`src/rtl/rename_regfile_pkg.sv`:
```
// Shared widths, tag encoding and CDB record type for the rename register file.
// Configuration macro: RF_CDB_BYPASS_EN (same-cycle CDB forwarding on read ports).
package rename_regfile_pkg;

  function automatic int clog2(input int n);
    int r;
    r = 0;
    while ((1 << r) < n) r++;
    return r;
  endfunction

  localparam int RF_NREG    = 32;
  localparam int RF_DATA_W  = 32;
  localparam int RF_TAG_W   = 4;
  localparam int RF_NUM_RD  = 2;
  localparam int RF_NUM_CDB = 2;
  localparam int RF_NAME_W  = clog2(RF_NREG);

  localparam logic [RF_TAG_W-1:0] TAG_FREE = '0;

  typedef struct packed {
    logic                 valid;
    logic [RF_NAME_W-1:0] name;
    logic [RF_TAG_W-1:0]  tag;
    logic [RF_DATA_W-1:0] data;
  } cdb_bus_t;

endpackage

```
`src/rtl/rename_regfile_if.sv`:
```
// Dispatch / CDB / read-port bundle between the dispatcher side and the register file.
// Configuration macro: RF_CDB_BYPASS_EN (affects rd_data/rd_tag timing only).
interface rename_regfile_if
  import rename_regfile_pkg::*;
#(
  parameter int NAME_W  = RF_NAME_W,
  parameter int DATA_W  = RF_DATA_W,
  parameter int TAG_W   = RF_TAG_W,
  parameter int NUM_RD  = RF_NUM_RD,
  parameter int NUM_CDB = RF_NUM_CDB
);
  logic [NUM_CDB-1:0]        cdb_valid;
  logic [NUM_CDB*NAME_W-1:0] cdb_name;
  logic [NUM_CDB*TAG_W-1:0]  cdb_tag;
  logic [NUM_CDB*DATA_W-1:0] cdb_data;
  logic                      disp_valid;
  logic [NAME_W-1:0]         disp_name;
  logic [TAG_W-1:0]          disp_tag;
  logic                      flush;
  logic [NUM_RD*NAME_W-1:0]  rd_name;
  logic [NUM_RD*DATA_W-1:0]  rd_data;
  logic [NUM_RD*TAG_W-1:0]   rd_tag;
  logic [NAME_W:0]           busy_cnt;

  modport master (
    output cdb_valid, cdb_name, cdb_tag, cdb_data,
    output disp_valid, disp_name, disp_tag, flush, rd_name,
    input  rd_data, rd_tag, busy_cnt
  );

  modport slave (
    input  cdb_valid, cdb_name, cdb_tag, cdb_data,
    input  disp_valid, disp_name, disp_tag, flush, rd_name,
    output rd_data, rd_tag, busy_cnt
  );
endinterface

```
`src/rtl/rename_regfile_read_port.sv`:
```
// One combinational source-operand read: register mux, x0 forced to zero/free.
// Configuration macro: RF_CDB_BYPASS_EN adds a same-cycle forward from effective CDB channels.
module rf_read_port
  import rename_regfile_pkg::*;
#(
  parameter int NREG    = RF_NREG,
  parameter int DATA_W  = RF_DATA_W,
  parameter int TAG_W   = RF_TAG_W,
`ifdef RF_CDB_BYPASS_EN
  parameter int NUM_CDB = RF_NUM_CDB,
`endif
  localparam int NAME_W = clog2(NREG)
) (
  input  logic [NAME_W-1:0] rd_name,
  input  logic [DATA_W-1:0] data_q [NREG],
  input  logic [TAG_W-1:0]  tag_q  [NREG],
`ifdef RF_CDB_BYPASS_EN
  input  logic [NUM_CDB-1:0] cdb_eff,
  input  logic [NAME_W-1:0]  cdb_name [NUM_CDB],
  input  logic [DATA_W-1:0]  cdb_data [NUM_CDB],
`endif
  output logic [DATA_W-1:0] rd_data,
  output logic [TAG_W-1:0]  rd_tag
);
  always_comb begin
    rd_data = data_q[rd_name];
    rd_tag  = tag_q[rd_name];
    if (rd_name == '0) begin
      rd_data = '0;
      rd_tag  = TAG_W'(TAG_FREE);
    end
`ifdef RF_CDB_BYPASS_EN
    // Descending scan so the lowest channel wins, matching the write priority.
    for (int k = NUM_CDB - 1; k >= 0; k--) begin
      if (cdb_eff[k] && (cdb_name[k] == rd_name)) begin
        rd_data = cdb_data[k];
        rd_tag  = TAG_W'(TAG_FREE);
      end
    end
`endif
  end
endmodule

```
`src/rtl/rename_regfile.sv`:
```
// Tomasulo architectural register file: data + rename tag per register, CDB resolve,
// single dispatch rename and mispredict flush. Configuration macro: RF_CDB_BYPASS_EN.
module rename_regfile
  import rename_regfile_pkg::*;
#(
  parameter int NREG    = RF_NREG,
  parameter int DATA_W  = RF_DATA_W,
  parameter int TAG_W   = RF_TAG_W,
  parameter int NUM_RD  = RF_NUM_RD,
  parameter int NUM_CDB = RF_NUM_CDB
) (
  input logic             clk,
  input logic             rst,
  rename_regfile_if.slave bus
);
  localparam int NAME_W = clog2(NREG);
  localparam int CNT_W  = NAME_W + 1;
  localparam logic [TAG_W-1:0] FREE = TAG_W'(TAG_FREE);

  logic [DATA_W-1:0] data_q [NREG];
  logic [DATA_W-1:0] data_d [NREG];
  logic [TAG_W-1:0]  tag_q  [NREG];
  logic [TAG_W-1:0]  tag_d  [NREG];
  logic [CNT_W-1:0]  busy_cnt_q, busy_cnt_d;

  logic [NAME_W-1:0]  c_name [NUM_CDB];
  logic [TAG_W-1:0]   c_tag  [NUM_CDB];
  logic [DATA_W-1:0]  c_data [NUM_CDB];
  logic [NUM_CDB-1:0] c_eff;
  logic               dup_eff;

  // A broadcast only counts when its tag still owns the register; stale ones vanish.
  always_comb begin
    dup_eff = 1'b0;
    for (int k = 0; k < NUM_CDB; k++) begin
      c_name[k] = bus.cdb_name[k*NAME_W +: NAME_W];
      c_tag[k]  = bus.cdb_tag[k*TAG_W +: TAG_W];
      c_data[k] = bus.cdb_data[k*DATA_W +: DATA_W];
      c_eff[k]  = bus.cdb_valid[k] && (c_name[k] != '0) && (c_tag[k] == tag_q[c_name[k]]);
    end
    for (int i = 0; i < NUM_CDB; i++)
      for (int j = i + 1; j < NUM_CDB; j++)
        if (c_eff[i] && c_eff[j] && (c_name[i] == c_name[j])) dup_eff = 1'b1;
  end

  always_comb begin
    data_d = data_q;
    tag_d  = tag_q;
    for (int k = NUM_CDB - 1; k >= 0; k--) begin
      if (c_eff[k]) begin
        data_d[c_name[k]] = c_data[k];
        tag_d[c_name[k]]  = FREE;
      end
    end
    // Flush drops the concurrent dispatch; otherwise the new rename beats the CDB clear.
    if (bus.flush) begin
      for (int i = 0; i < NREG; i++) tag_d[i] = FREE;
    end else if (bus.disp_valid && (bus.disp_name != '0)) begin
      tag_d[bus.disp_name] = bus.disp_tag;
    end
    busy_cnt_d = '0;
    for (int i = 1; i < NREG; i++)
      if (tag_d[i] != FREE) busy_cnt_d = busy_cnt_d + CNT_W'(1);
  end

  always_ff @(posedge clk) begin
    if (!rst) begin
      for (int i = 0; i < NREG; i++) begin
        data_q[i] <= '0;
        tag_q[i]  <= FREE;
      end
      busy_cnt_q <= '0;
    end else begin
      assert (!dup_eff);
      data_q     <= data_d;
      tag_q      <= tag_d;
      busy_cnt_q <= busy_cnt_d;
    end
  end

  assign bus.busy_cnt = busy_cnt_q;

  logic [DATA_W-1:0] rd_data_w [NUM_RD];
  logic [TAG_W-1:0]  rd_tag_w  [NUM_RD];

  for (genvar j = 0; j < NUM_RD; j++) begin : g_rd
    rf_read_port #(
      .NREG    (NREG),
      .DATA_W  (DATA_W),
`ifdef RF_CDB_BYPASS_EN
      .NUM_CDB (NUM_CDB),
`endif
      .TAG_W   (TAG_W)
    ) u_rd (
      .rd_name  (bus.rd_name[j*NAME_W +: NAME_W]),
      .data_q   (data_q),
      .tag_q    (tag_q),
`ifdef RF_CDB_BYPASS_EN
      .cdb_eff  (c_eff),
      .cdb_name (c_name),
      .cdb_data (c_data),
`endif
      .rd_data  (rd_data_w[j]),
      .rd_tag   (rd_tag_w[j])
    );
  end

  always_comb begin
    for (int j = 0; j < NUM_RD; j++) begin
      bus.rd_data[j*DATA_W +: DATA_W] = rd_data_w[j];
      bus.rd_tag[j*TAG_W +: TAG_W]    = rd_tag_w[j];
    end
  end
endmodule

```
`src/flat_wrapper.sv`:
```
// flat-port wrapper written by rule: the top's interface ports become plain ports
module rename_regfile_flat import rename_regfile_pkg::*;
#(
  parameter int NREG    = RF_NREG,
  parameter int DATA_W  = RF_DATA_W,
  parameter int TAG_W   = RF_TAG_W,
  parameter int NUM_RD  = RF_NUM_RD,
  parameter int NUM_CDB = RF_NUM_CDB
)
  (clk, rst, bus_cdb_valid, bus_cdb_name, bus_cdb_tag, bus_cdb_data, bus_disp_valid, bus_disp_name, bus_disp_tag, bus_flush, bus_rd_name, bus_rd_data, bus_rd_tag, bus_busy_cnt);
  rename_regfile_if #(.DATA_W(DATA_W), .TAG_W(TAG_W), .NUM_RD(NUM_RD), .NUM_CDB(NUM_CDB)) bus_i ();
  input logic clk;
  input logic rst;
  input wire logic [$bits(bus_i.cdb_valid)-1:0] bus_cdb_valid;
  input wire logic [$bits(bus_i.cdb_name)-1:0] bus_cdb_name;
  input wire logic [$bits(bus_i.cdb_tag)-1:0] bus_cdb_tag;
  input wire logic [$bits(bus_i.cdb_data)-1:0] bus_cdb_data;
  input wire logic [$bits(bus_i.disp_valid)-1:0] bus_disp_valid;
  input wire logic [$bits(bus_i.disp_name)-1:0] bus_disp_name;
  input wire logic [$bits(bus_i.disp_tag)-1:0] bus_disp_tag;
  input wire logic [$bits(bus_i.flush)-1:0] bus_flush;
  input wire logic [$bits(bus_i.rd_name)-1:0] bus_rd_name;
  output wire logic [$bits(bus_i.rd_data)-1:0] bus_rd_data;
  output wire logic [$bits(bus_i.rd_tag)-1:0] bus_rd_tag;
  output wire logic [$bits(bus_i.busy_cnt)-1:0] bus_busy_cnt;
  assign bus_i.cdb_valid = bus_cdb_valid;
  assign bus_i.cdb_name = bus_cdb_name;
  assign bus_i.cdb_tag = bus_cdb_tag;
  assign bus_i.cdb_data = bus_cdb_data;
  assign bus_i.disp_valid = bus_disp_valid;
  assign bus_i.disp_name = bus_disp_name;
  assign bus_i.disp_tag = bus_disp_tag;
  assign bus_i.flush = bus_flush;
  assign bus_i.rd_name = bus_rd_name;
  assign bus_rd_data = bus_i.rd_data;
  assign bus_rd_tag = bus_i.rd_tag;
  assign bus_busy_cnt = bus_i.busy_cnt;
  rename_regfile #(.NREG(NREG), .DATA_W(DATA_W), .TAG_W(TAG_W), .NUM_RD(NUM_RD), .NUM_CDB(NUM_CDB)) u_core (.clk(clk), .rst(rst), .bus(bus_i));
endmodule
```
`config.mk`:
```
export PLATFORM = asap7
export DESIGN_NAME = rename_regfile_flat
export DESIGN_NICKNAME = d
export VERILOG_FILES = /design/src/rtl/rename_regfile_pkg.sv /design/src/rtl/rename_regfile_if.sv /design/src/rtl/rename_regfile_read_port.sv /design/src/rtl/rename_regfile.sv /design/src/flat_wrapper.sv
export SDC_FILE = /design/constraint.sdc
export NUM_CORES = 2
export LEC_CHECK = 0
export ABC_CLOCK_PERIOD_IN_PS = 2900
export BUFFER_PORTS_ARGS = -buffer_cell BUFx2_ASAP7_75t_R
export CORE_ASPECT_RATIO = 1.25
export CORE_MARGIN = 1
export CORE_UTILIZATION = 65
export CORNER = BC
export CTS_CLUSTER_SIZE = 16
export DETAILED_ROUTE_END_ITERATION = 10
export PLACE_DENSITY = 0.88
export SLEW_MARGIN = 10
export SYNTH_ARGS = -nofsm -noshare
export SYNTH_HDL_FRONTEND = slang
export SYNTH_SLANG_ARGS = --single-unit
```
`constraint.sdc`:
```
# times in ps, capacitances in fF
create_clock -name clk -period 2900 [get_ports clk]
set_clock_uncertainty 20 [all_clocks]
set_input_delay 580 -clock clk [delete_from_list [all_inputs] [get_ports clk]]
set_output_delay 580 -clock clk [all_outputs]
set_load 2 [all_outputs]
```
Word level (Yosys, flattened, before mapping)
Cells that the tools add are included.

Bits in registers: 1158. Input port bits: 107. Output and inout bits: 78. Logic and storage cells: 232.

Add/subtract/negate cells: 30. Order comparisons: 8. Eq/ne operators: 2. Mux-type cells: 72. Bitwise gates (word level): 10. Reduce and logical (&&, ||, !) cells: 45.

Operator list (number): bitwise mux 1024 bit (2); 2-to-1 mux 1024 bit (2); 2-to-1 mux 128 bit (3); binary-select mux 32 bit (select 5 bit) (2); demux 32 bit (select 5 bit) (2); AND 128 bit (2); 2-to-1 mux 32 bit (8); NOT 128 bit (2); 2-to-1 mux 6 bit (30); adder 6 x 1 -> 6 bit (second input constant) (29); bitwise mux 128 bit (1); 2-to-1 mux 124 bit (1); nonzero test 4 bit (31); binary-select mux 4 bit (select 5 bit) (4); demux 4 bit (select 5 bit) (3); 2-to-1 mux 4 bit (13); greater-or-equal comparator 6 bit (second input constant) (5); NOT 5 -> 6 bit (5); < comparator 6 x 1 -> 1 bit (second input constant) (3); nonzero test 5 bit (3); logical NOT 5 bit (2); == test 4 bit (2); logical AND 1 bit (8); adder 1 x 1 -> 2 bit (second input constant) (1); 3 further kinds (3).

Logic depth before layout (Yosys ltp)
Depth in word-level cells: 75. Gate-level depth with buffers: 52. Depth with buffers taken out: 47.

Hierarchy
Synthesis repeated with hierarchy kept, for this count alone.

Cell total of the unflattened synthesis: 12574. Area, all modules: 1331.635 um2.

Modules (own cells, without submodules): rename_regfile (times used 1, cells an instance 8170, area each 934.447 um2, sequential area each 326.884 um2); rf_read_port (times used 2, cells an instance 2202, area each 198.594 um2, sequential area each 0.000 um2).

Least setup slack after synthesis
OpenSTA, ideal clock, no wires.

Path kind: input to register. Start point: in bus_cdb_name[0]. End point: reg u_core.busy_cnt_q[3] (netlist: u_core.bus.busy_cnt[3]). Setup time: 15.1 ps. Arrival time: 1803.1 ps. Data required time: 2864.9 ps. Path slack: 1061.8 ps. Cell stages on the path: 46. Buffers on the path: 1. Cell sequence: BUFx3 -> INVx1 -> AND4x1 -> OA211x2 -> OR4x1 -> OR3x1 -> AOI211x1 -> NAND2x1 -> OR4x1 -> AOI21x1 -> OR3x1 -> XNOR2x2 -> XNOR2x2 -> XNOR2x2 -> FAx1 -> INVx1 -> FAx1 -> INVx1 -> [... 10 more ...] -> FAx1 -> XNOR2x2 -> XOR2x2 -> INVx1 -> FAx1 -> INVx1 -> FAx1 -> XOR2x2 -> XNOR2x2 -> XNOR2x2 -> NAND3x1 -> OR3x1 -> FAx1 -> INVx1 -> AND2x2 -> AND4x1 -> AO21x1 -> AO211x2.

Word-level cells in the longest chain between the ends: 73. Elaborated cells on any way between the ends: 111. Those cells by class: add/sub (30); order compare (2); eq/ne (1); mux (40); bitwise (3); reduce/logical (35).

Ends and longest elaborated chain: start: declaration (RTL line flat_wrapper.sv:15) `input wire logic [$bits(bus_i.cdb_name)-1:0] bus_cdb_name;`; NOT 5 -> 6 bit (implied by the code) (RTL line rename_regfile.sv:39, rename_regfile.sv:52); greater-or-equal comparator 6 bit (implied by the code) / < comparator 6 x 1 -> 1 bit (equally long branches) (RTL line rename_regfile.sv:52) `tag_d[c_name[k]] = FREE;`; logical AND 1 bit (implied by the code) (RTL line rename_regfile.sv:52); 2-to-1 mux 4 bit (implied by the code) (RTL line rename_regfile.sv:52); demux 4 bit (select 5 bit) (RTL line rename_regfile.sv:52); NOT 128 bit (no source line); AND 128 bit (no source line); 2-to-1 mux 128 bit * (RTL line rename_regfile.sv:50) `if (c_eff[k]) begin`; [... 57 more ...]; adder 6 x 1 -> 6 bit (RTL line rename_regfile.sv:63) `if (tag_d[i] != FREE) busy_cnt_d = busy_cnt_d + CNT_W'(1);`; 2-to-1 mux 6 bit (RTL line rename_regfile.sv:63); adder 6 x 1 -> 6 bit (RTL line rename_regfile.sv:63); 2-to-1 mux 6 bit (RTL line rename_regfile.sv:63); adder 6 x 1 -> 6 bit (RTL line rename_regfile.sv:63); 2-to-1 mux 6 bit (RTL line rename_regfile.sv:63); adder 6 x 1 -> 6 bit (RTL line rename_regfile.sv:63); 2-to-1 mux 6 bit * (RTL line rename_regfile.sv:63); end signal: assignment (RTL line rename_regfile.sv:77) `busy_cnt_q <= busy_cnt_d;`; end: declaration (RTL line rename_regfile.sv:24) `logic [CNT_W-1:0] busy_cnt_q, busy_cnt_d;`.

Every way passes the cells marked *; elsewhere a longest branch is shown, timed or not. The select of a mux whose other input is x is not followed. A chain may end at the register's enable or synchronous reset.

Worst setup path in the final report
Start point: in bus_cdb_name[1]. End point: reg u_core.busy_cnt_q[3] (netlist: u_core.bus.busy_cnt[3]).

Same word-level chain as after synthesis.

==> reports/summary.txt <==
FF+latch area -> 327 um2
Routed via count -> 113000
Crit Path Max Fanout -> 59
Number of global-route vias before repair -> 97900
FF-to-FF Start -> u_core.tag_q[105]
CP max-delay cell -> BUFx3
Chip width -> 41.6 um
Outcome -> finished, violations left
Critical hold path startpoint -> u_core.tag_q[98]
Port Buffers -> 183
Setup Fix Bufs, Post-CTS -> 0
Core Area -> 1950 um2
GP Congestion -> 0.752
Switching share of power -> 0.263
Synth-to-Final Area Change -> -1.18%
Detailed placer's ending HPWL -> 24200 um
WL/cell -> 3.75 um
CTS max path bufs -> 3
CTS sink cnt -> 1121
Post-DR vias/cell -> 10.2
Net count, final -> 10800
Crit path largest cell delay -> 75 ps
Layout cell share with drive strength beyond 1 -> 0.370
Reg2Reg Setup Slack -> 1421 ps
CP Buf/Inv Count -> 10
Internal -> 1.07 mW
Clock latency on the worst-skew pair -> 81 ps
Initial Util -> 0.653
Max_slew headroom -> -0.555
Syn avg cell area -> 0.110 um2
Final hold vios -> 0
Filler cell count -> 9619
Slew Limit Fails -> 247
CP Capture Type -> register
Overflow left after global routing -> 0
Netlist cell types -> 51
DIE AREA -> 2140 um2
N_diodes -> 0
Seq/Total Area, Yosys -> 0.256
Clock transition at path regs -> 13 ps
Maxcap violations -> 0
Cell Count Post-Placement -> 11100
TritonCTS buffer count -> 80
Setup Crit Path Kind -> in -> reg
Routed Antenna Nets -> 0
Drt pass-1 iters -> 7
Final Setup Violations -> 0
Synth Cell Area -> 1270 um2
CTS tree -> done
Sw Pwr -> 382 uW
VDD IR max -> 0.775 mV
Worst-Margin Slew -> 498 ps
Sequential share of power -> 0.404
Largest net degree at the start of global routing -> 173
Total Routing Usage GR -> 0.222
Crit path required time -> 2948 ps
Multi-input logic area -> 799 um2
Worst Setup SP -> bus_cdb_name[1]
Post-Synthesis Cells -> 11600
Die Y -> 51.5 um
PD cells -> 1150 nW/um2
Num rows -> 183
Final WL -> 41900 um
Crit path DAT -> 2132 ps
Most common cell on crit path -> FAx1
Worst Hold Class -> reg -> reg
Clk pwr share -> 0.417
Post-synth net total -> 11700
Final Cycle Share -> 0.719
Hold Path End -> u_core.tag_q[98]
Setup TNS -> 0 ps
Max frequency -> 480 MHz
CTS Hold Bufs -> 0
Combinational share of power -> 0.178
RSZ-0062 raised after global routing -> no
R2R Path End -> u_core.bus.busy_cnt[3]
Min Clock Period, post-route -> 2084 ps
Leakage -> 930 nW
Final Non-Filler Cells -> 11200
Reg2Reg Depth -> 45
Synth Register Bits -> 1121
Clock Tree Root -> BUFx16f
Yosys warns -> 1
# IOs -> 185
Synth Flop Type -> DFFHQNx1
CTS resizes -> 0
Worst Setup Start Kind -> primary input
DR DRC count -> 0
H-tree Lvls -> 3
Crit-path leading delay family -> adder cells
Hold Path Stages -> 2
Post-synth ARST share -> 0
Iter 0 DRT Violations -> 4172
Failing checks -> max-slew violations
Global-route wire length before repair -> 58600 um
[cells in the final DEF (no fill, tap or decap), types with 36 or more instances in the layout]
master    count
OAI21x1      78
AO221x1      79
DFFHQNx1   1121
OR4x1        36
AOI22x1      50
NOR2x1      386
AND4x1       58
BUFx2       175
AO21x1     1211
AOI21x1      73
AND3x1      128
OR2x2       103
NAND2x1    1811
BUFx3        98
XNOR2x2      38
OA21x2      320
AND2x2      639
OA211x2    2330
OR3x1       352
INVx1      1219
BUFx24       74
[power by group through the flow]
stage	registers (mW)	logic [mW]	clock network, mW
6_report	0.588	0.259	0.607
3_5_place_dp	0.606	0.247	0
4_1_cts	0.589	0.248	0.599
2_1_floorplan	0.606	0.211	0
3_3_place_gp	0.606	0.245	0
5_1_grt	0.588	0.260	0.617
[layout make-up]
class                      count  area share
tie                            1   0.0000347
timing repair buffer         313      0.0229
sequential                  1121       0.260
clock inverter                 5     0.00153
tap                          458      0.0106
multi-input combinational   7944       0.634
clock buffer                  84      0.0281
inverter                    1230      0.0429
[sequential cells by signal (all words and copies together) (netlist names)]
register and flops:
u_core.bus.busy_cnt 5, u_core.data_q 992, u_core.tag_q 124
[metal layers]
layer / vias to the layer above / GRT usage / routed length (um) / part of all wire
M4: 2610 / 0.0963 / 8910 / 0.21
M5: 221 / 0.104 / 3280 / 0.078
M6: 55 / 0.00570 / 268 / 0.0064
M3: 14400 / 0.449 / 19500 / 0.47
M7: - / 0.00921 / 195 / 0.0047
M1: 38200 / - / - / -
M2: 57900 / 0.433 / 9670 / 0.23
[cells by family after synthesis]
| logic type | Yosys count | synth area share |
|---|---|---|
| other | 1 | 0.0000343 |
| and+or+nand+nor | 3602 | 0.250 |
| adders and majority gates | 22 | 0.00312 |
| DFF | 1121 | 0.256 |
| buffers and inverters | 2536 | 0.118 |
| AOI/OAI and AO/OA | 4262 | 0.365 |
| xor gates and xnor gates | 58 | 0.00738 |
[worst min-delay path, stage by stage, from the launching register on]
cell	delay, ps
DFFHQNx1	39
OA22x2	16
NOR2x1	8
[cell usage after synthesis (all sizes together), types with 11 or more instances]
| cell | count | area [um2] |
|---|---|---|
| AOI22 | 50 | 7.29 |
| OA21 | 320 | 32.7 |
| INV | 1230 | 53.8 |
| OA22 | 21 | 3.06 |
| OR4 | 43 | 4.39 |
| AND2 | 640 | 56.0 |
| AO22 | 11 | 1.44 |
| AO32 | 20 | 2.33 |
| NAND3 | 13 | 2.22 |
| DFFHQN | 1121 | 327 |
| OA211 | 2330 | 272 |
| XOR2 | 14 | 2.26 |
| NOR3 | 11 | 1.90 |
| AND4 | 60 | 6.12 |
| FA | 15 | 3.06 |
| NOR2 | 386 | 33.8 |
| OAI22 | 32 | 4.67 |
| OAI21 | 78 | 9.10 |
| XNOR2 | 44 | 7.14 |
| AND5 | 12 | 1.40 |
| AOI21 | 73 | 8.51 |
| OR3 | 367 | 32.1 |
| BUF | 1306 | 96.0 |
| NAND2 | 1820 | 159 |
| AO221 | 79 | 11.5 |
| OR2 | 103 | 9.01 |
| AO21 | 1214 | 106 |
| AND3 | 141 | 12.3 |
[how the worst max path moves through the flow]
stage	endpoint	slack, ps	cells past startpoint
detailed placement	u_core.bus.busy_cnt[3]	762	47
CTS	u_core.bus.busy_cnt[3]	855	47
global placement	u_core.bus.busy_cnt[3]	789	47
finish	u_core.bus.busy_cnt[3]	816	47
global route	u_core.bus.busy_cnt[3]	776	47
floorplan	u_core.bus.busy_cnt[3]	1062	46
[per-stage QoR]
stage          hold WS [ps]   util  instance area (um2)  worst slack (ps)  total power [mW]
3_3_place_gp           28.6  0.624                 1220               789             0.852
6_report               31.4  0.645                 1260               816              1.45
2_1_floorplan          27.5      -                 1270              1062             0.817
3_5_place_dp           30.5  0.625                 1220               762             0.854
5_1_grt                32.3  0.645                 1260               776              1.47
4_1_cts                31.0  0.644                 1260               855              1.44
Note: power is estimated with default switching activity, not from simulation.
